This design was run with modified .lib files in place of the original ASAP7 PDK's. Gate delays, capacitances and power were changed (see the excerpt below), so these are not the results of the original ASAP7. The PDK's .lef, .gds and wire RC files are unchanged.

**src/rtl/ti_quad_eval_pipe.sv**
```systemverilog
// ti_quad_eval_pipe: two-stage pipelined evaluator of N_OUT quadratic boolean functions over one N_IN-bit share
module ti_quad_eval_pipe #(
  parameter int N_IN = 16,
  parameter int N_OUT = 1,
  localparam int TERMS = 1 + N_IN + N_IN*(N_IN-1)/2,
  localparam int NT = N_OUT*TERMS,
  localparam int AW = $clog2(NT)
) (
  input  logic             clk,
  input  logic             rst_n,
  input  logic [N_IN-1:0]  in_data,
  input  logic             in_valid,
  output logic             in_ready,
  output logic [N_OUT-1:0] out_data,
  output logic             out_valid,
  input  logic             out_ready,
  input  logic             cfg_we,
  input  logic [AW-1:0]    cfg_addr,
  input  logic             cfg_data,
  output logic             cfg_ready,
  output logic             cfg_err
);
  logic [NT-1:0] r_coef;
  logic [N_OUT*N_IN-1:0] r_s1, w_s1;
  logic [N_OUT-1:0] r_out, w_s2;
  logic r_v1, r_v2, r_err;
  logic w_adv, w_acc, w_empty, w_wr_ok;
  assign w_adv = !r_v2 | out_ready;
  assign in_ready = rst_n & w_adv & !cfg_we;
  assign w_acc = in_valid & in_ready;
  assign w_empty = !r_v1 & !r_v2;
  assign cfg_ready = rst_n & w_empty & !in_valid;
  // a same-cycle input is refused whenever cfg_we is high, so only in-flight vectors block a write
  assign w_wr_ok = w_empty & ({1'b0, cfg_addr} < (AW+1)'(NT));
  assign out_data = r_out;
  assign out_valid = r_v2;
  assign cfg_err = r_err;
  // each stage-1 bit only gathers terms owned by row i, so rows first meet behind the register
  always_comb begin
    w_s1 = '0;
    for (int j = 0; j < N_OUT; j++)
      for (int i = 0; i < N_IN; i++) begin
        w_s1[j*N_IN+i] = r_coef[j*TERMS+1+i] & in_data[i];
        for (int k = i + 1; k < N_IN; k++)
          w_s1[j*N_IN+i] ^= in_data[i] & in_data[k] & r_coef[j*TERMS+N_IN+1+i*(2*N_IN-i-1)/2+k-i-1];
      end
  end
  always_comb begin
    w_s2 = '0;
    for (int j = 0; j < N_OUT; j++)
      w_s2[j] = r_coef[j*TERMS] ^ (^r_s1[j*N_IN +: N_IN]);
  end
  always_ff @(posedge clk or negedge rst_n) begin
    if (!rst_n) begin
      r_coef <= '0;
      r_s1 <= '0;
      r_out <= '0;
      r_v1 <= 1'b0;
      r_v2 <= 1'b0;
      r_err <= 1'b0;
    end else begin
      if (w_adv) begin
        r_v1 <= w_acc;
        r_v2 <= r_v1;
        r_s1 <= w_s1;
        r_out <= w_s2;
      end
      if (cfg_we && w_wr_ok) r_coef[cfg_addr] <= cfg_data;
      else if (cfg_we) r_err <= 1'b1;
    end
  end
endmodule

```
**config.mk**
```make
export PLATFORM = asap7
export DESIGN_NAME = ti_quad_eval_pipe
export DESIGN_NICKNAME = d
export VERILOG_FILES = /design/src/rtl/ti_quad_eval_pipe.sv
export SDC_FILE = /design/constraint.sdc
export NUM_CORES = 1
export LEC_CHECK = 0
export ABC_AREA = 1
export ABC_CLOCK_PERIOD_IN_PS = 200
export BUFFER_PORTS_ARGS = -buffer_cell BUFx2_ASAP7_75t_R
export CAP_MARGIN = 5
export CORE_MARGIN = 1
export CORE_UTILIZATION = 34
export CORNER = TC
export CTS_CLUSTER_DIAMETER = 8
export DETAILED_ROUTE_END_ITERATION = 10
export HOLD_SLACK_MARGIN = 3.0
export PLACE_DENSITY = 0.64
export SLEW_MARGIN = 10
export SYNTH_ARGS = -nofsm -noshare
export SYNTH_HDL_FRONTEND = slang
export SYNTH_SLANG_ARGS = --single-unit
export TC_NLDM_LIB_FILES = /design/modified/asap7sc7p5t_AO_RVT_TT_nldm_211120.lib /design/modified/asap7sc7p5t_INVBUF_RVT_TT_nldm_220122.lib /design/modified/asap7sc7p5t_OA_RVT_TT_nldm_211120.lib /design/modified/asap7sc7p5t_SIMPLE_RVT_TT_nldm_211120.lib /design/modified/asap7sc7p5t_SEQ_RVT_TT_nldm_220123.lib
```
**constraint.sdc**
```tcl
# times in ps, capacitances in fF
create_clock -name clk -period 200 [get_ports clk]
set_input_delay 10 -clock clk [delete_from_list [all_inputs] [get_ports clk]]
set_output_delay 10 -clock clk [all_outputs]
set_load 2 [all_outputs]
```
**asap7_excerpts/config.mk**
```make
# Some lines of asap7/config.mk
# A value set with ?= is a default, which the design's own settings replace.
export DONT_USE_CELLS          = *x1p*_ASAP7* *xp*_ASAP7*
export DONT_USE_CELLS          += SDF* ICG*
export PLACE_DENSITY ?= 0.60
export MIN_ROUTING_LAYER       ?= M2
export MIN_CLK_ROUTING_LAYER   ?= M4
export MAX_ROUTING_LAYER       ?= M7
```
**asap7_excerpts/tech.lef**
```lef
# Some lines of asap7/lef/asap7_tech_1x_201209.lef
LAYER M2
  TYPE ROUTING ;
  DIRECTION HORIZONTAL ;
  WIDTH 0.018 ;
  PITCH 0.045 0.036 ;
END M2
LAYER M3
  TYPE ROUTING ;
  DIRECTION VERTICAL ;
  PITCH 0.036 ;
  WIDTH 0.018 ;
END M3
LAYER M4
  TYPE ROUTING ;
  DIRECTION HORIZONTAL ;
  PITCH 0.048 ;
  WIDTH 0.024 ;
END M4
LAYER M5
  TYPE ROUTING ;
  DIRECTION VERTICAL ;
  PITCH 0.048 ;
  WIDTH 0.024 ;
END M5
LAYER M6
  TYPE ROUTING ;
  DIRECTION HORIZONTAL ;
  PITCH 0.064 ;
  WIDTH 0.032 ;
END M6
LAYER M7
  TYPE ROUTING ;
  DIRECTION VERTICAL ;
  PITCH 0.064 ;
  WIDTH 0.032 ;
  TYPE ROUTING ;
  DIRECTION VERTICAL ;
END M7
# Some lines of asap7/lef/asap7sc7p5t_28_R_1x_220121a.lef
SITE asap7sc7p5t
  CLASS CORE ;
  SIZE 0.054 BY 0.270 ;
END asap7sc7p5t
```
**asap7_excerpts/setRC.tcl**
```tcl
# Some lines of asap7/setRC.tcl
# kohm/um and fF/um, for estimates until the routed wires are extracted.
set_layer_rc -layer M2 -resistance 4.62311E-02 -capacitance 1.84542E-01
set_layer_rc -layer M3 -resistance 3.63251E-02 -capacitance 1.53955E-01
set_layer_rc -layer M4 -resistance 2.03083E-02 -capacitance 1.89434E-01
set_layer_rc -layer M5 -resistance 1.93005E-02 -capacitance 1.71593E-01
set_layer_rc -layer M6 -resistance 1.18619E-02 -capacitance 1.76146E-01
set_layer_rc -layer M7 -resistance 1.25311E-02 -capacitance 1.47030E-01
set_wire_rc -signal -resistance 3.23151E-02 -capacitance 1.73323E-01
set_wire_rc -clock -resistance 5.13971E-02 -capacitance 1.44549E-01
```
**asap7_excerpts/modified/cells.lib**
```liberty
/* Modified .lib (not the original ASAP7 values) */
/* An excerpt, not the whole library; the values are the modified ones that the flow read. Cells:
   for some kinds of gate, the type with the most total area after synthesis of run 1. It also
   covers part of the worst setup path after layout of run 1. Some of that path's arcs have their
   delay table, with only the index points near the path's slews and loads. Of an arc's conditions,
   only those that set its delay on the path are kept. The other tables are samples, cut to their
   first index points. Units and nominal conditions, the same in each file, are given once. Other
   cells, attributes and tables are omitted. */
/* /design/modified/asap7sc7p5t_AO_RVT_TT_nldm_211120.lib (modified) */
library (asap7sc7p5t_AO_RVT_TT_nldm_211120) {
  delay_model : table_lookup;
  capacitive_load_unit (1,ff);
  leakage_power_unit : "1pW";
  time_unit : "1ps";
  voltage_unit : "1V";
  nom_voltage : 0.7;
  lu_table_template (delay_template_7x7_x1) {
    variable_1 : input_net_transition;
    variable_2 : total_output_net_capacitance;
  }
  cell (AO21x1_ASAP7_75t_R) {
    area : 0.08748;
    leakage_power () {
      value : 188.066;
    }
    pin (Y) {
      direction : output;
      function : "(A1 * A2) + (B)";
      timing () {
        related_pin : "A1";
        timing_sense : positive_unate;
        timing_type : combinational;
        cell_rise (delay_template_7x7_x1) {
          index_1 ("5, 10, 20");
          index_2 ("0.72, 1.44");
          values ( \
            "14.1359, 16.9105", \
            "15.0752, 17.8484", \
            "16.8006, 19.5767" \
          );
        }
      }
    }
    pin (A1) {
      direction : input;
      capacitance : 0.494862;
    }
    pin (A2) {
      direction : input;
      capacitance : 0.507318;
    }
    pin (B) {
      direction : input;
      capacitance : 0.507956;
    }
  }
}
/* /design/modified/asap7sc7p5t_INVBUF_RVT_TT_nldm_220122.lib (modified) */
library (asap7sc7p5t_INVBUF_RVT_TT_nldm_211120) {
  lu_table_template (delay_template_7x7_x1) {
    variable_1 : input_net_transition;
    variable_2 : total_output_net_capacitance;
  }
  cell (BUFx12f_ASAP7_75t_R) {
    area : 0.26244;
    pin (Y) {
      direction : output;
      function : "A";
      timing () {
        related_pin : "A";
        timing_sense : positive_unate;
        timing_type : combinational;
        cell_rise (delay_template_7x7_x1) {
          index_1 ("10, 20, 40, 80");
          index_2 ("5.76, 11.52");
          values ( \
            "15.7737, 18.1787", \
            "18.7804, 21.1739", \
            "23.3077, 25.7632", \
            "29.5302, 32.0882" \
          );
        }
      }
    }
    pin (A) {
      direction : input;
      capacitance : 2.17888;
    }
  }
  cell (BUFx2_ASAP7_75t_R) {
    area : 0.0729;
    leakage_power () {
      value : 177.354;
    }
    pin (Y) {
      direction : output;
      function : "A";
    }
    pin (A) {
      direction : input;
      capacitance : 0.496879;
    }
  }
  cell (INVx1_ASAP7_75t_R) {
    area : 0.04374;
    leakage_power () {
      value : 51.1588;
    }
    pin (Y) {
      direction : output;
      function : "!A";
      timing () {
        related_pin : "A";
        timing_sense : negative_unate;
        timing_type : combinational;
        cell_rise (delay_template_7x7_x1) {
          index_1 ("5, 10");
          index_2 ("0.72, 1.44, 2.88");
          values ( \
            "4.835, 6.88887, 10.9028", \
            "6.08955, 8.13113, 12.119" \
          );
        }
      }
    }
    pin (A) {
      direction : input;
      capacitance : 0.731515;
    }
  }
}
/* /design/modified/asap7sc7p5t_OA_RVT_TT_nldm_211120.lib (modified) */
library (asap7sc7p5t_OA_RVT_TT_nldm_211120) {
  lu_table_template (delay_template_7x7_x1) {
    variable_1 : input_net_transition;
    variable_2 : total_output_net_capacitance;
  }
  cell (OA21x2_ASAP7_75t_R) {
    area : 0.10206;
    leakage_power () {
      value : 197.382;
    }
    pin (Y) {
      direction : output;
      function : "(A1 * B) + (A2 * B)";
      timing () {
        related_pin : "B";
        timing_sense : positive_unate;
        timing_type : combinational;
        when : "(A1 * !A2)";
        cell_rise (delay_template_7x7_x1) {
          index_1 ("10, 20");
          index_2 ("1.44, 2.88, 5.76");
          values ( \
            "15.3722, 17.8351, 22.1184", \
            "16.9057, 19.3647, 23.6402" \
          );
        }
      }
    }
    pin (A1) {
      direction : input;
      capacitance : 0.704449;
    }
    pin (A2) {
      direction : input;
      capacitance : 0.742812;
    }
    pin (B) {
      direction : input;
      capacitance : 0.727271;
    }
  }
}
/* /design/modified/asap7sc7p5t_SIMPLE_RVT_TT_nldm_211120.lib (modified) */
library (asap7sc7p5t_SIMPLE_RVT_TT_nldm_211120) {
  lu_table_template (delay_template_7x7_x1) {
    variable_1 : input_net_transition;
    variable_2 : total_output_net_capacitance;
  }
  power_lut_template (power_template_7x7_x1) {
    variable_1 : input_transition_time;
    variable_2 : total_output_net_capacitance;
  }
  cell (AND2x4_ASAP7_75t_R) {
    area : 0.1458;
    pin (Y) {
      direction : output;
      function : "(A * B)";
      timing () {
        related_pin : "A";
        timing_sense : positive_unate;
        timing_type : combinational;
        cell_rise (delay_template_7x7_x1) {
          index_1 ("5, 10, 20");
          index_2 ("2.88, 5.76");
          values ( \
            "16.5832, 19.7092", \
            "17.637, 20.7692", \
            "19.6095, 22.7293" \
          );
        }
      }
    }
    pin (A) {
      direction : input;
      capacitance : 0.930766;
    }
    pin (B) {
      direction : input;
      capacitance : 0.897639;
    }
  }
  cell (AND3x1_ASAP7_75t_R) {
    area : 0.08748;
    leakage_power () {
      value : 73.5548;
    }
    pin (Y) {
      direction : output;
      function : "(A * B * C)";
    }
    pin (A) {
      direction : input;
      capacitance : 0.536677;
    }
    pin (B) {
      direction : input;
      capacitance : 0.503244;
    }
    pin (C) {
      direction : input;
      capacitance : 0.502584;
    }
  }
  cell (AND3x4_ASAP7_75t_R) {
    area : 0.20412;
    pin (Y) {
      direction : output;
      function : "(A * B * C)";
      timing () {
        related_pin : "A";
        timing_sense : positive_unate;
        timing_type : combinational;
        cell_rise (delay_template_7x7_x1) {
          index_1 ("5, 10, 20");
          index_2 ("2.88, 5.76, 11.52, 23.04");
          values ( \
            "22.0088, 25.6861, 31.7995, 42.5559", \
            "23.3125, 26.8514, 32.9551, 43.7141", \
            "25.8286, 29.4863, 35.581, 46.3478" \
          );
        }
      }
    }
    pin (A) {
      direction : input;
      capacitance : 0.905369;
    }
    pin (B) {
      direction : input;
      capacitance : 0.867087;
    }
    pin (C) {
      direction : input;
      capacitance : 0.89616;
    }
  }
  cell (NAND2x1_ASAP7_75t_R) {
    area : 0.08748;
    leakage_power () {
      value : 116.781;
    }
    pin (Y) {
      direction : output;
      function : "(!A) + (!B)";
      timing () {
        related_pin : "B";
        timing_sense : negative_unate;
        timing_type : combinational;
        cell_rise (delay_template_7x7_x1) {
          index_1 ("10, 20");
          index_2 ("0.72, 1.44, 2.88");
          values ( \
            "10.162, 13.1686, 19.0423", \
            "13.3084, 16.7799, 22.6515" \
          );
        }
      }
      internal_power () {
        related_pin : "B";
        rise_power (power_template_7x7_x1) {
          index_1 ("5, 10");
          index_2 ("0.72, 1.44");
          values ( \
            "0.168689, 0.175399", \
            "0.162052, 0.16731" \
          );
        }
      }
    }
    pin (A) {
      direction : input;
      capacitance : 1.15851;
    }
    pin (B) {
      direction : input;
      capacitance : 1.15869;
    }
  }
  cell (NAND2x2_ASAP7_75t_R) {
    area : 0.1458;
    pin (Y) {
      direction : output;
      function : "(!A) + (!B)";
      timing () {
        related_pin : "B";
        timing_sense : negative_unate;
        timing_type : combinational;
        cell_fall (delay_template_7x7_x1) {
          index_1 ("5, 10, 20");
          index_2 ("1.44, 2.88");
          values ( \
            "6.6907, 8.81824", \
            "8.28015, 10.4692", \
            "10.3667, 13.2746" \
          );
        }
      }
    }
    pin (A) {
      direction : input;
      capacitance : 2.2488;
    }
    pin (B) {
      direction : input;
      capacitance : 2.38624;
    }
  }
  cell (NOR2x1_ASAP7_75t_R) {
    area : 0.08748;
    leakage_power () {
      value : 59.0852;
    }
    pin (Y) {
      direction : output;
      function : "(!A * !B)";
      timing () {
        related_pin : "A";
        timing_sense : negative_unate;
        timing_type : combinational;
        cell_rise (delay_template_7x7_x1) {
          index_1 ("5, 10");
          index_2 ("0.72, 1.44");
          values ( \
            "11.0154, 14.3454", \
            "12.8, 16.1562" \
          );
        }
      }
    }
    pin (A) {
      direction : input;
      capacitance : 1.02139;
    }
    pin (B) {
      direction : input;
      capacitance : 1.03752;
    }
  }
  cell (OR3x1_ASAP7_75t_R) {
    area : 0.08748;
    leakage_power () {
      value : 127.435;
    }
    pin (Y) {
      direction : output;
      function : "(A) + (B) + (C)";
      timing () {
        related_pin : "A";
        timing_sense : positive_unate;
        timing_type : combinational;
        cell_rise (delay_template_7x7_x1) {
          index_1 ("5, 10, 20");
          index_2 ("0.72, 1.44");
          values ( \
            "14.6352, 18.0015", \
            "16.4784, 19.8384", \
            "19.6409, 23.009" \
          );
        }
      }
    }
    pin (A) {
      direction : input;
      capacitance : 0.573764;
    }
    pin (B) {
      direction : input;
      capacitance : 0.53647;
    }
    pin (C) {
      direction : input;
      capacitance : 0.536748;
    }
  }
  cell (TIEHIx1_ASAP7_75t_R) {
    area : 0.04374;
    leakage_power () {
      value : 1.00836;
    }
    pin (H) {
      direction : output;
      function : "1";
    }
  }
  cell (XOR2x2_ASAP7_75t_R) {
    area : 0.16038;
    leakage_power () {
      value : 351.764;
    }
    pin (Y) {
      direction : output;
      function : "(A * !B) + (!A * B)";
      timing () {
        related_pin : "A";
        timing_sense : positive_unate;
        timing_type : combinational;
        when : "!B";
        cell_rise (delay_template_7x7_x1) {
          index_1 ("5, 10, 20");
          index_2 ("1.44, 2.88, 5.76");
          values ( \
            "19.0378, 22.2665, 27.8", \
            "20.0348, 23.2613, 28.7947", \
            "21.8833, 25.0948, 30.6089" \
          );
        }
      }
      internal_power () {
        related_pin : "B";
        when : "!A";
        rise_power (power_template_7x7_x1) {
          index_1 ("5, 10, 20");
          index_2 ("1.44, 2.88");
          values ( \
            "0.144583, 0.149105", \
            "0.142537, 0.147308", \
            "0.140502, 0.14475" \
          );
        }
      }
    }
    pin (A) {
      direction : input;
      capacitance : 0.810337;
    }
    pin (B) {
      direction : input;
      capacitance : 0.855387;
    }
  }
}
/* /design/modified/asap7sc7p5t_SEQ_RVT_TT_nldm_220123.lib (modified) */
library (asap7sc7p5t_SEQ_RVT_TT_nldm_220123) {
  lu_table_template (delay_template_7x7) {
    variable_1 : input_net_transition;
    variable_2 : total_output_net_capacitance;
  }
  power_lut_template (passive_power_template_7x1) {
    variable_1 : input_transition_time;
  }
  cell (DFFASRHQNx1_ASAP7_75t_R) {
    area : 0.37908;
    leakage_power () {
      value : 227.958;
    }
    pin (QN) {
      direction : output;
      function : "IQN";
      timing () {
        related_pin : "CLK";
        timing_sense : non_unate;
        timing_type : rising_edge;
        cell_rise (delay_template_7x7) {
          index_1 ("10, 20");
          index_2 ("0.72, 1.44");
          values ( \
            "40.8182, 44.8106", \
            "43.4019, 47.4076" \
          );
        }
      }
    }
    pin (CLK) {
      direction : input;
      capacitance : 0.50456;
      internal_power () {
        when : "(!D * !RESETN * !SETN * !QN)";
        rise_power (passive_power_template_7x1) {
          index_1 ("5, 10");
          values ( \
            "0.205601, 0.203363" \
          );
        }
      }
    }
    pin (D) {
      direction : input;
      capacitance : 0.61223;
    }
    pin (RESETN) {
      direction : input;
      capacitance : 0.806371;
    }
    pin (SETN) {
      direction : input;
      capacitance : 1.1766;
    }
    ff (IQN,IQNN) {
      clear : "!SETN";
      clocked_on : "CLK";
      next_state : "!D";
      preset : "!RESETN";
    }
  }
}
```
Results with the modified .lib:
* Cells and area after synthesis of run 1, for the excerpt's cell types
** Instances and area
- DFFASRHQNx1 :: count 157, area of all instances 59.516 um^2
- NAND2x1 :: count 248, area of all instances 21.695 um^2
- XOR2x2 :: count 113, area of all instances 18.123 um^2
- AND3x1 :: count 126, area of all instances 11.022 um^2
- AO21x1 :: count 91, area of all instances 7.961 um^2
- INVx1 :: count 136, area of all instances 5.949 um^2
- BUFx2 :: count 41, area of all instances 2.989 um^2
- OA21x2 :: count 25, area of all instances 2.552 um^2
- NOR2x1 :: count 20, area of all instances 1.750 um^2
- AND3x4 :: count 6, area of all instances 1.225 um^2
- BUFx12f :: count 4, area of all instances 1.050 um^2
- OR3x1 :: count 8, area of all instances 0.700 um^2
- AND2x4 :: count 3, area of all instances 0.437 um^2
- TIEHIx1 :: count 1, area of all instances 0.044 um^2
- other types (15) :: count 162, area of all instances 17.583 um^2
- total :: count 1141, area of all instances 152.594 um^2

* Worst setup path after layout of run 1, arc by arc
With extracted wires. A load is pins plus wire; the timer also models wire resistance, so a delay can differ from the table's value at that load.
** Launch
- Path type :: register to register
- Launch clock arrival :: 77.5 ps
** Arcs
- DFFASRHQNx1 :: arc CLK to QN, transitions rise to rise, wire delay to the input 0.0 ps, slew at the input 15.1 ps, load capacitance 1.43 fF, cell delay 46.0 ps, arrival at the output 123.5 ps
- BUFx3 :: arc A to Y, transitions rise to rise, wire delay to the input 0.1 ps, slew at the input 20.1 ps, load capacitance 1.14 fF, cell delay 18.5 ps, arrival at the output 142.1 ps
- AND2x4 :: arc A to Y, transitions rise to rise, wire delay to the input 0.1 ps, slew at the input 7.5 ps, load capacitance 1.59 fF, cell delay 15.7 ps, arrival at the output 157.9 ps
- AND3x4 :: arc A to Y, transitions rise to rise, wire delay to the input 0.1 ps, slew at the input 7.9 ps, load capacitance 3.14 fF, cell delay 22.9 ps, arrival at the output 180.9 ps
- AND2x4 :: arc B to Y, transitions rise to rise, wire delay to the input 0.5 ps, slew at the input 13.3 ps, load capacitance 3.96 fF, cell delay 19.5 ps, arrival at the output 200.9 ps
- AND3x4 :: arc A to Y, transitions rise to rise, wire delay to the input 0.5 ps, slew at the input 12.5 ps, load capacitance 13.16 fF, cell delay 33.9 ps, arrival at the output 235.3 ps
- BUFx12f :: arc A to Y, transitions rise to rise, wire delay to the input 3.5 ps, slew at the input 35.6 ps, load capacitance 8.40 fF, cell delay 23.1 ps, arrival at the output 262.0 ps
- NAND2x2 :: arc B to Y, transitions rise to fall, wire delay to the input 1.1 ps, slew at the input 12.2 ps, load capacitance 2.05 fF, cell delay 9.7 ps, arrival at the output 272.7 ps
- NAND2x1 :: arc B to Y, transitions fall to rise, wire delay to the input 0.1 ps, slew at the input 13.2 ps, load capacitance 0.89 fF, cell delay 11.9 ps, arrival at the output 284.8 ps
- OA21x2 :: arc B to Y, transitions rise to rise, wire delay to the input 0.1 ps, slew at the input 14.5 ps, load capacitance 0.72 fF, cell delay 14.8 ps, arrival at the output 299.7 ps
** End of the path
- Arrival :: 299.7 ps
- Required time :: 263.4 ps
- Slack :: -36.3 ps

Results with the modified .lib:
==> results of run 1 <==
[synth_stat cells, types with 3 or more instances]
cell / instances / area, µm²
BUFx2: 41 / 2.989
AND3x1: 126 / 11.02
AND2x2: 49 / 4.287
XNOR2x2: 9 / 1.443
AO21x2: 32 / 3.266
OA21x2: 25 / 2.552
AND2x4: 3 / 0.4374
NOR2x1: 20 / 1.750
XOR2x1: 6 / 1.050
BUFx3: 23 / 2.012
AND3x4: 6 / 1.225
AO21x1: 91 / 7.961
BUFx4f: 4 / 0.4666
XOR2x2: 113 / 18.12
OR3x1: 8 / 0.6998
OAI22x1: 7 / 1.021
NAND2x1: 248 / 21.70
BUFx12f: 4 / 1.050
OAI21x1: 14 / 1.633
AO32x1: 3 / 0.3499
BUFx6f: 10 / 1.458
DFFASRHQNx1: 157 / 59.52
INVx1: 136 / 5.949
[registers in the layout, indices dropped and copies added, names as in the netlist]
| name | flops |
|---|---|
| cfg_err | 1 |
| out_data | 1 |
| out_valid | 1 |
| r_coef | 137 |
| r_s1 | 16 |
| r_v1 | 1 |
[cells by family after synthesis]
group | after synthesis | synth area share (%)
and+or+nand+nor | 461 | 27.04
buffers and inverters | 219 | 9.163
DFF | 157 | 39.00
other | 1 | 0.02866
xor gates and xnor gates | 128 | 13.51
AOI/OAI and AO/OA | 175 | 11.26
[cell usage in the layout, fill, tap and decap left out, types with 6 or more instances in the layout]
cell,n
NAND2x1,221
BUFx12f,19
XOR2x1,6
XOR2x2,113
AND2x2,49
NAND2x2,27
DFFASRHQNx1,157
TIEHIx1,157
INVx1,134
OAI22x1,7
AND3x4,9
OA21x2,25
XNOR2x2,9
AO21x1,91
OAI21x1,14
BUFx4f,9
AO21x2,32
BUFx2,70
INVx4,7
AND3x1,123
BUFx3,105
BUFx6f,60
OR3x1,8
NOR2x1,19
BUFx10,16
[how the worst max path moves through the flow]
| stage | from | endpoint | cells past startpoint |
|---|---|---|---|
| 5_1_grt | out_valid$_DFFE_PN0P_ | r_coef[28]$_DFFE_PN0P_ | 9 |
| 2_1_floorplan | out_valid$_DFFE_PN0P_ | r_coef[71]$_DFFE_PN0P_ | 9 |
| 4_1_cts | out_valid$_DFFE_PN0P_ | r_coef[28]$_DFFE_PN0P_ | 9 |
| 6_report | out_valid$_DFFE_PN0P_ | r_coef[91]$_DFFE_PN0P_ | 9 |
| 3_5_place_dp | r_v1$_DFFE_PN0P_ | r_coef[78]$_DFFE_PN0P_ | 7 |
| 3_3_place_gp | r_v1$_DFFE_PN0P_ | r_coef[64]$_DFFE_PN0P_ | 7 |
[repair_timing]
action,CTS,global route
cloned,12,0
hold buffers,41,0
pin swaps,27,29
setup buffers,21,14
resized for setup,74,39
hold endpoints to repair,123,0
endpoints found under the setup margin,132,151
[worst max-delay path, cell delays in order (launching register included)]
cell	delay [ps]
DFFASRHQNx1	46
BUFx3	19
AND2x4	16
AND3x4	23
AND2x4	19
AND3x4	34
BUFx12f	23
NAND2x2	10
NAND2x1	12
OA21x2	15
[metal layers]
| metal | up-vias | track usage, % | wire length (µm) |
|---|---|---|---|
| M1 | 4086 | - | - |
| M2 | 6241 | 20.58 | 1431 |
| M3 | 587 | 15.98 | 1737 |
| M4 | 37 | 1.822 | 375 |
| M5 | 2 | 1.418 | 38 |
| M6 | 0 | 0 | 4 |
| M7 | - | 0 | 0 |
[report_power, final]
| part | total [µW] | internal (µW) | switching [µW] |
|---|---|---|---|
| Combinational | 550 | 261 | 289 |
| Sequential | 555 | 525 | 30.1 |
| Clock | 824 | 412 | 412 |
| Total | 1930 | 1200 | 731 |
[layout make-up]
type / count / area share [%]
sequential: 157 / 31.07
timing repair buffer: 260 / 14.99
inverter: 137 / 3.167
tap: 156 / 2.375
tie: 157 / 3.586
clock buffer: 21 / 2.002
multi-input combinational: 764 / 42.31
clock inverter: 11 / 0.4948
[metrics by stage]
step	setup slack (ps)	power, µW	utilization (%)	std cells
finish	-36.29	1928	43.07	1663
global route	-40.94	1993	43.07	1663
CTS	-36.39	1928	42.55	1654
detailed placement	-31.11	1070	39.26	1548
global placement	-29.08	1066	39.26	1548
floorplan	-23.97	948.5	-	1297
==> out/summary.txt, run 1 <==
Worst r2r dst: r_coef[91]$_DFFE_PN0P_
Yosys reg bits: 157
Drt pass-1 iters: 4
GPL Wtd Cong: 0.5767
Chip width: 23.19 µm
Reg2reg setup slack: -36 ps
FMAX: 4232 MHz
Initial DRC count: 171
Core ar.: 444.7 µm²
GR Overflow Total: 0
Leakage power: 0.2127 µW
Clock transition at the registers of the reported paths: 15 ps
Crit Path Category: flop to flop
Gr usage total: 8.146%
Dpl hpwl: 2491 µm
CTS H-Tree Depth: 4
CP max FO: 7
Register area: 59.52 µm²
CTS max path bufs: 2
Wirelength per Cell: 2.156 µm
Count of cell types in the netlist: 29
Placed Area: 174.6 µm²
Unrepaired setup endpoints after global routing: true
Fin crit period: 236.3 ps
Mapped Avg Cell Area: 0.1337 µm²
Outcome: complete, but fails checks
Worst-Margin Slew: 113.1 ps
Max Cap Viol: 0
Cell depth of the worst hold path: 5
Vias post-DR: 10950
HP Class: primary input to flop
IO Count: 35
Full die area: 537.5 µm²
Yosys warns: 1
Root buffer cell: BUFx4
CTS tree: built
Failing checks: setup timing
Die extent in y: 23.19 µm
Hold WS: 7.318 ps
PD cells: 10070 nW/µm²
Main synth FF type: DFFASRHQNx1
Footprint of the multi-input gates: 81.04 µm²
Critical R2R Launch: out_valid$_DFFE_PN0P_
Min-delay src: in_data[9]
Crit end category: flop
Routed Antenna Nets: 0
Initial core utilization: 34.32%
Share of layout cells above drive strength 1: 37.56%
Area Growth Syn to Fin: 25.51%
Detailed-route DRC error count: 0
R2R depth: 9
Seq/Total Area, Yosys: 39.00%
Largest net degree at the start of global routing: 43
Worst setup margin: -36.29 ps
Clock sink count: 157
Final hold vios: 0
Crit path DAT: 300 ps
VDD IR-drop max: 4.006 mV
Crit start category: flop
PortBufs: 34
Req. time, crit path: 263 ps
FILL cells: 2219
CTS Buf Count: 17
Fin Clk Skew: 5.870 ps
Post-DR vias/cell: 6.586
TNS Setup: -3608 ps
Clock latency on the worst-skew pair: 80 ps
Rel. slew slack: 64.64%
Placement row count: 78
Pins Over Slew Limit: 0
First-pass GRT wire length: 5369 µm
Syn Inst Count: 1141
Share of flip-flops with an asynchronous set or reset: 100.0%
Total routed wirelength: 3586 µm
Mapped Area: 152.6 µm²
Diode count: 0
Final nets: 1524
Hold path endpoint: r_s1[9]$_DFFE_PN0P_
Number of global-route vias before repair: 9534
Period utilization: 118.1%
Final setup viols: 143
Final instance area: 191.5 µm²
No activity file was read; power rests on OpenSTA's default activity.
==> run 2: changes to the inputs <==
Settings changed: CELL_PAD_IN_SITES_DETAIL_PLACEMENT set to 1, CELL_PAD_IN_SITES_GLOBAL_PLACEMENT set to 1, CTS_CLUSTER_DIAMETER 8 to unset, HOLD_SLACK_MARGIN 3.0 to unset, PLACE_DENSITY 0.64 to 0.73.
Results with the modified .lib:
==> run 2 against run 1 <==
Effect of this change: the run still ends with setup timing unresolved; highest routed layer is now M5; clock skew decreased by 0.54 ps; global-route usage increased by 0.61 points; largest power group unchanged; die area stayed put.
==> out/summary.txt, run 2 (same netlist as run 1, synthesis figures left out) <==
Outcome: complete, but fails checks (unchanged)
Failing checks: setup timing (unchanged)
Root buffer cell: BUFx4 (unchanged)
Final hold vios: 0 (unchanged)
Max Cap Viol: 0 (unchanged)
Worst-Margin Slew: 143.0 ps (was 113.1 ps)
First-pass GRT wire length: 5790 µm (was 5369 µm)
GR Overflow Total: 0 (unchanged)
Fin Clk Skew: 5.328 ps (was 5.870 ps)
PortBufs: 34 (unchanged)
Pins Over Slew Limit: 0 (unchanged)
CTS tree: built (unchanged)
Unrepaired setup endpoints after global routing: true (unchanged)
IO Count: 35 (unchanged)
VDD IR-drop max: 5.653 mV (was 4.006 mV)
Full die area: 537.5 µm² (unchanged)
Fin crit period: 238.2 ps (was 236.3 ps)
Area Growth Syn to Fin: 24.95% (was 25.51%)
CTS Buf Count: 17 (unchanged)
Crit start category: flop (unchanged)
Period utilization: 119.1% (was 118.1%)
Largest stage delay, worst path: 45 ps (was 46 ps)
Number of global-route vias before repair: 10440 (was 9534)
FILL cells: 2696 (was 2219)
Detailed-route DRC error count: 0 (unchanged)
CP Launch Point: out_valid$_DFFE_PN0P_ (unchanged)
Initial core utilization: 34.32% (unchanged)
Largest Register: r_coef (unchanged)
Crit path DAT: 301 ps (was 300 ps)
Clock sink count: 157 (unchanged)
Post-DR vias/cell: 6.775 (was 6.586)
Number of flip-flops in the largest register: 137 (unchanged)
Die extent in y: 23.19 µm (unchanged)
Leakage power: 0.2114 µW (was 0.2127 µW)
Share of layout cells above drive strength 1: 36.85% (was 37.56%)
CTS max path bufs: 2 (unchanged)
Diode count: 0 (unchanged)
Commonest cells after routing, fill and taps aside: NAND2x1 (221), DFFASRHQNx1 (157), TIEHIx1 (157) (unchanged)
CTS H-Tree Depth: 4 (unchanged)
Total routed wirelength: 3879 µm (was 3586 µm)
Dpl hpwl: 2646 µm (was 2491 µm)
Biggest regs: r_coef x137, r_s1 x16 (unchanged)
Critical R2R Launch: out_valid$_DFFE_PN0P_ (unchanged)
Worst path slowest cell: DFFASRHQNx1 (unchanged)
PD cells: 9962 nW/µm² (was 10070 nW/µm²)
Final nets: 1510 (was 1524)
CP max FO: 6 (was 7)
Worst setup margin: -38.25 ps (was -36.29 ps)
Req. time, crit path: 263 ps (about the same)
GPL Wtd Cong: 0.5607 (was 0.5767)
Wirelength per Cell: 2.357 µm (was 2.156 µm)
Commonest non-fill, non-tap cell in the layout: NAND2x1 (unchanged)
Min-delay src: in_data[4] (was in_data[9])
Largest net degree at the start of global routing: 64 (was 43)
FMAX: 4197 MHz (was 4232 MHz)
Placement row count: 78 (unchanged)
Chip width: 23.19 µm (unchanged)
Gr usage total: 8.755% (was 8.146%)
Initial DRC count: 195 (was 171)
Routed Antenna Nets: 0 (unchanged)
Core ar.: 444.7 µm² (unchanged)
Critical path cell sequence: BUFx3 -> AND2x4 -> AND3x4 -> AND2x4 -> AND3x4 -> BUFx6f -> NAND2x2 -> NAND2x1 -> OA21x2 (was BUFx3 -> AND2x4 -> AND3x4 -> AND2x4 -> AND3x4 -> BUFx12f -> NAND2x2 -> NAND2x1 -> OA21x2)
Crit end category: flop (unchanged)
Clock latency on the worst-skew pair: 79 ps (was 80 ps)
Clock transition at the registers of the reported paths: 14 ps (was 15 ps)
Rel. slew slack: 55.33% (was 64.64%)
Crit Path Category: flop to flop (unchanged)
Drt pass-1 iters: 4 (unchanged)
TNS Setup: -3824 ps (was -3608 ps)
Post-layout util: 42.88% (was 43.07%)
Final setup viols: 145 (was 143)
HP Class: primary input to flop (unchanged)
Vias post-DR: 11150 (was 10950)
==> run 2: stage by stage <==
stage	cell area (µm²)	setup slack (ps)	cells	power, µW	hold slack (ps)
global route	190.7	-43.37	1646	1966	1.395
detailed placement	173.8	-27.72	1536	1071	21.35
finish	190.7	-38.25	1646	1899	3.367
global placement	173.8	-24.97	1536	1064	21.41
floorplan	162.4	-23.97	1297	948.5	-6.295
CTS	186.9	-36.34	1633	1898	0.4763
==> run 2: metal layers <==
layer  vias up  track usage, %  wire length [µm]
M7           -               0                 0
M6           0               0                 0
M5           0           1.185                34
M4          34           1.779               334
M3         583           18.00              1957
M2        6478           21.60              1553
M1        4056               -                 -
==> run 2: path summary, 6_finish.rpt <==
check                                           to  slack [ps]  depth (start not counted)
setup / recovery           r_coef[108]$_DFFE_PN0P_         -38                          9
hold reg to reg                r_s1[5]$_DFFE_PN0P_          44                          1
setup reg to reg           r_coef[108]$_DFFE_PN0P_         -38                          9
min in group asynchronous      r_s1[0]$_DFFE_PN0P_           5                          5
hold / removal                 r_s1[4]$_DFFE_PN0P_           3                          6
max in group asynchronous   r_coef[72]$_DFFE_PN0P_          95                          6
==> run 2: area by class of cell <==
| cell class | count | area, µm² | area share, % |
|---|---|---|---|
| timing repair buffer | 244 | 27.83 | 14.60 |
| tie | 157 | 6.867 | 3.602 |
| clock inverter | 6 | 0.4520 | 0.2371 |
| inverter | 137 | 6.065 | 3.181 |
| multi-input combinational | 766 | 81.34 | 42.66 |
| clock buffer | 23 | 4.039 | 2.118 |
| sequential | 157 | 59.52 | 31.22 |
| tap | 156 | 4.549 | 2.386 |
==> run 2: repair_timing <==
action / 4_1_cts / 5_1_grt
hold endpoints to repair: 192 / 1
cloned: 9 / 7
gates resized for setup: 65 / 56
endpoints found under the setup margin: 138 / 149
setup buffers: 21 / 10
pin swaps: 23 / 41
hold buffers: 38 / 1
==> run 2: worst max-delay path: cells and delay by family, from the launching register on <==
kind / cells / cell delay (ps)
AOI/OAI and AO/OA: 1 / 16
buffers and inverters: 2 / 41
DFF: 1 / 45
and+or+nand+nor: 6 / 114
==> run 2: report_power, final <==
group / internal (µW) / total [µW] / switching [µW]
clock: 417 / 792 / 375
combinational: 258 / 551 / 293
sequential: 525 / 556 / 30.8
total: 1200 / 1900 / 699
==> run 3: changes to the inputs <==
Settings changed: PLACE_DENSITY 0.73 to 0.67.
Results with the modified .lib:
==> run 3 against run 2 <==
Effect of this change: the flow still finishes with violations (setup timing); cell area decreased by 0.57%; count of clock-buffer cells in the layout fell by 2; fmax decreased by 1.4%; worst hold slack improved by 1.7 ps; total power is 0.37% higher; first-iteration DRC count decreased by 3.6%; sequential share of layout area rose by 0.18 points; final cell count unchanged; routed wire length rose by 0.52%; clock skew fell by 0.32 ps; critical endpoint is now r_coef[41]$_DFFE_PN0P_; largest cell class unchanged; largest power group unchanged.
==> out/summary.txt, run 3 (same netlist as run 1, synthesis figures left out) <==
Outcome: complete, but fails checks (unchanged)
Failing checks: setup timing (unchanged)
Vias post-DR: 11050 (was 11150)
PortBufs: 34 (unchanged)
Critical R2R Launch: out_valid$_DFFE_PN0P_ (unchanged)
FMAX: 4138 MHz (was 4197 MHz)
R2R depth: 8 (was 9)
CTS Buf Count: 17 (unchanged)
Post-DR vias/cell: 6.714 (was 6.775)
Final setup viols: 144 (was 145)
First-pass GRT wire length: 5803 µm (was 5790 µm)
Largest Register: r_coef (unchanged)
CP max FO: 6 (unchanged)
Final hold vios: 0 (unchanged)
Worst setup margin: -41.66 ps (was -38.25 ps)
Area Growth Syn to Fin: 24.24% (was 24.95%)
Clock transition at the registers of the reported paths: 16 ps (was 14 ps)
Initial DRC count: 188 (was 195)
Clock sink count: 157 (unchanged)
Diode count: 0 (unchanged)
Wirelength per Cell: 2.369 µm (was 2.357 µm)
Final nets: 1507 (was 1510)
Chip width: 23.19 µm (unchanged)
Worst r2r dst: r_coef[41]$_DFFE_PN0P_ (was r_coef[108]$_DFFE_PN0P_)
Placed insts: 1543 (was 1536)
IO Count: 35 (unchanged)
Period utilization: 120.8% (was 119.1%)
Crit path DAT: 305 ps (was 301 ps)
Fin crit period: 241.7 ps (was 238.2 ps)
Unrepaired setup endpoints after global routing: true (unchanged)
GR Overflow Total: 0 (unchanged)
Total routed wirelength: 3899 µm (was 3879 µm)
Crit Path Category: flop to flop (unchanged)
Detailed-route DRC error count: 0 (unchanged)
Core ar.: 444.7 µm² (unchanged)
Finished Layout Cells: 1646 (unchanged)
CTS tree: built (unchanged)
CTS H-Tree Depth: 4 (unchanged)
Share of layout cells above drive strength 1: 36.51% (was 36.85%)
Commonest non-fill, non-tap cell in the layout: NAND2x1 (unchanged)
Commonest cells after routing, fill and taps aside: NAND2x1 (225), DFFASRHQNx1 (157), TIEHIx1 (157) (was NAND2x1 (221), DFFASRHQNx1 (157), TIEHIx1 (157))
GPL Wtd Cong: 0.5667 (was 0.5607)
VDD IR-drop max: 4.752 mV (was 5.653 mV)
Req. time, crit path: 263 ps (about the same)
Root buffer cell: BUFx4 (unchanged)
TNS Setup: -4323 ps (was -3824 ps)
Gr usage total: 8.885% (was 8.755%)
Number of global-route vias before repair: 10210 (was 10440)
Max Cap Viol: 0 (unchanged)
Biggest regs: r_coef x137, r_s1 x16 (unchanged)
Pins Over Slew Limit: 0 (unchanged)
Leakage power: 0.2084 µW (was 0.2114 µW)
Crit start category: flop (unchanged)
PD cells: 10060 nW/µm² (was 9962 nW/µm²)
CTS max path bufs: 2 (unchanged)
Largest net degree at the start of global routing: 80 (was 64)
Placement row count: 78 (unchanged)
Full die area: 537.5 µm² (unchanged)
HP Class: primary input to asynchronous set/reset pin (was primary input to flop)
Fin Clk Skew: 5.011 ps (was 5.328 ps)
FILL cells: 2737 (was 2696)
Rel. slew slack: 25.60% (was 55.33%)
Routed Antenna Nets: 0 (unchanged)
Initial core utilization: 34.32% (unchanged)
Dpl hpwl: 2734 µm (was 2646 µm)
Worst-Margin Slew: 238.1 ps (was 143.0 ps)
Die extent in y: 23.19 µm (unchanged)
Drt pass-1 iters: 4 (unchanged)
Number of flip-flops in the largest register: 137 (unchanged)
Crit end category: flop (unchanged)
Clock latency on the worst-skew pair: 80 ps (was 79 ps)
Reg2reg setup slack: -42 ps (was -38 ps)
[run 3: changes by cell type in the layout (fill, tap and decap cells not counted), sizes merged]
cell / before / now
INV: 143 / 148
BUF: 267 / 264
AND3: 134 / 132
[run 3: worst max path at each step]
stage                               start                     end  slack, ps  depth (start not counted)
global route        out_valid$_DFFE_PN0P_                in_ready        -45                          6
global placement         r_v1$_DFFE_PN0P_  r_coef[65]$_DFFE_PN0P_        -24                          7
detailed placement       r_v1$_DFFE_PN0P_  r_coef[71]$_DFFE_PN0P_        -26                          7
CTS                 out_valid$_DFFE_PN0P_  r_coef[91]$_DFFE_PN0P_        -38                          9
floorplan           out_valid$_DFFE_PN0P_  r_coef[71]$_DFFE_PN0P_        -24                          9
finish              out_valid$_DFFE_PN0P_  r_coef[41]$_DFFE_PN0P_        -42                          8
[run 3: where the power goes]
group          leakage [µW]  internal, µW  switching, µW  total (µW)
combinational         0.181           256            288         545
sequential           0.0194           525           30.8         556
clock               0.00805           406            400         805
total                 0.208          1190            719        1910
[run 3: layout make-up]
| cell class | count | area [µm²] | share of cell area, % |
|---|---|---|---|
| clock buffer | 21 | 3.805 | 2.007 |
| multi-input combinational | 764 | 80.80 | 42.62 |
| timing repair buffer | 243 | 27.22 | 14.36 |
| tie | 157 | 6.867 | 3.622 |
| tap | 156 | 4.549 | 2.399 |
| inverter | 137 | 6.022 | 3.176 |
| sequential | 157 | 59.52 | 31.39 |
| clock inverter | 11 | 0.8019 | 0.4230 |
[run 3: what timing repair did]
item / CTS / global route
endpoints found under the hold margin: 148 / 1
pin swaps: 16 / 18
gates resized for setup: 88 / 10
endpoints found under the setup margin: 134 / 150
setup buffers: 10 / 9
gates cloned: 13 / 0
hold buffers: 38 / 1
[run 3: metal layers]
layer / wire length, µm / global-route usage (%)
M7: 0 / 0
M2: 1631 / 21.68
M4: 292 / 1.735
M6: 0 / 0
M5: 45 / 1.553
M3: 1929 / 18.24
[run 3: critical path: stages (launching register included)]
cell and delay, ps:
DFFASRHQNx1 49, BUFx3 21, AND2x4 17, AND3x4 21, AND2x4 18, AND3x4 28, BUFx4f 31, NAND2x1 13
AO21x1 19
[run 3: through the flow]
stage	setup WS, ps	instance area, µm²	util (%)	power (µW)	hold slack [ps]
3_3_place_gp	-23.53	173.9	39.11	1068	21.00
6_report	-41.66	189.6	42.64	1906	5.115
4_1_cts	-37.96	188.0	42.27	1912	0.2928
2_1_floorplan	-23.97	162.4	-	948.5	-6.295
3_5_place_dp	-25.73	173.9	39.11	1072	21.02
5_1_grt	-44.77	189.6	42.64	1972	0.8102
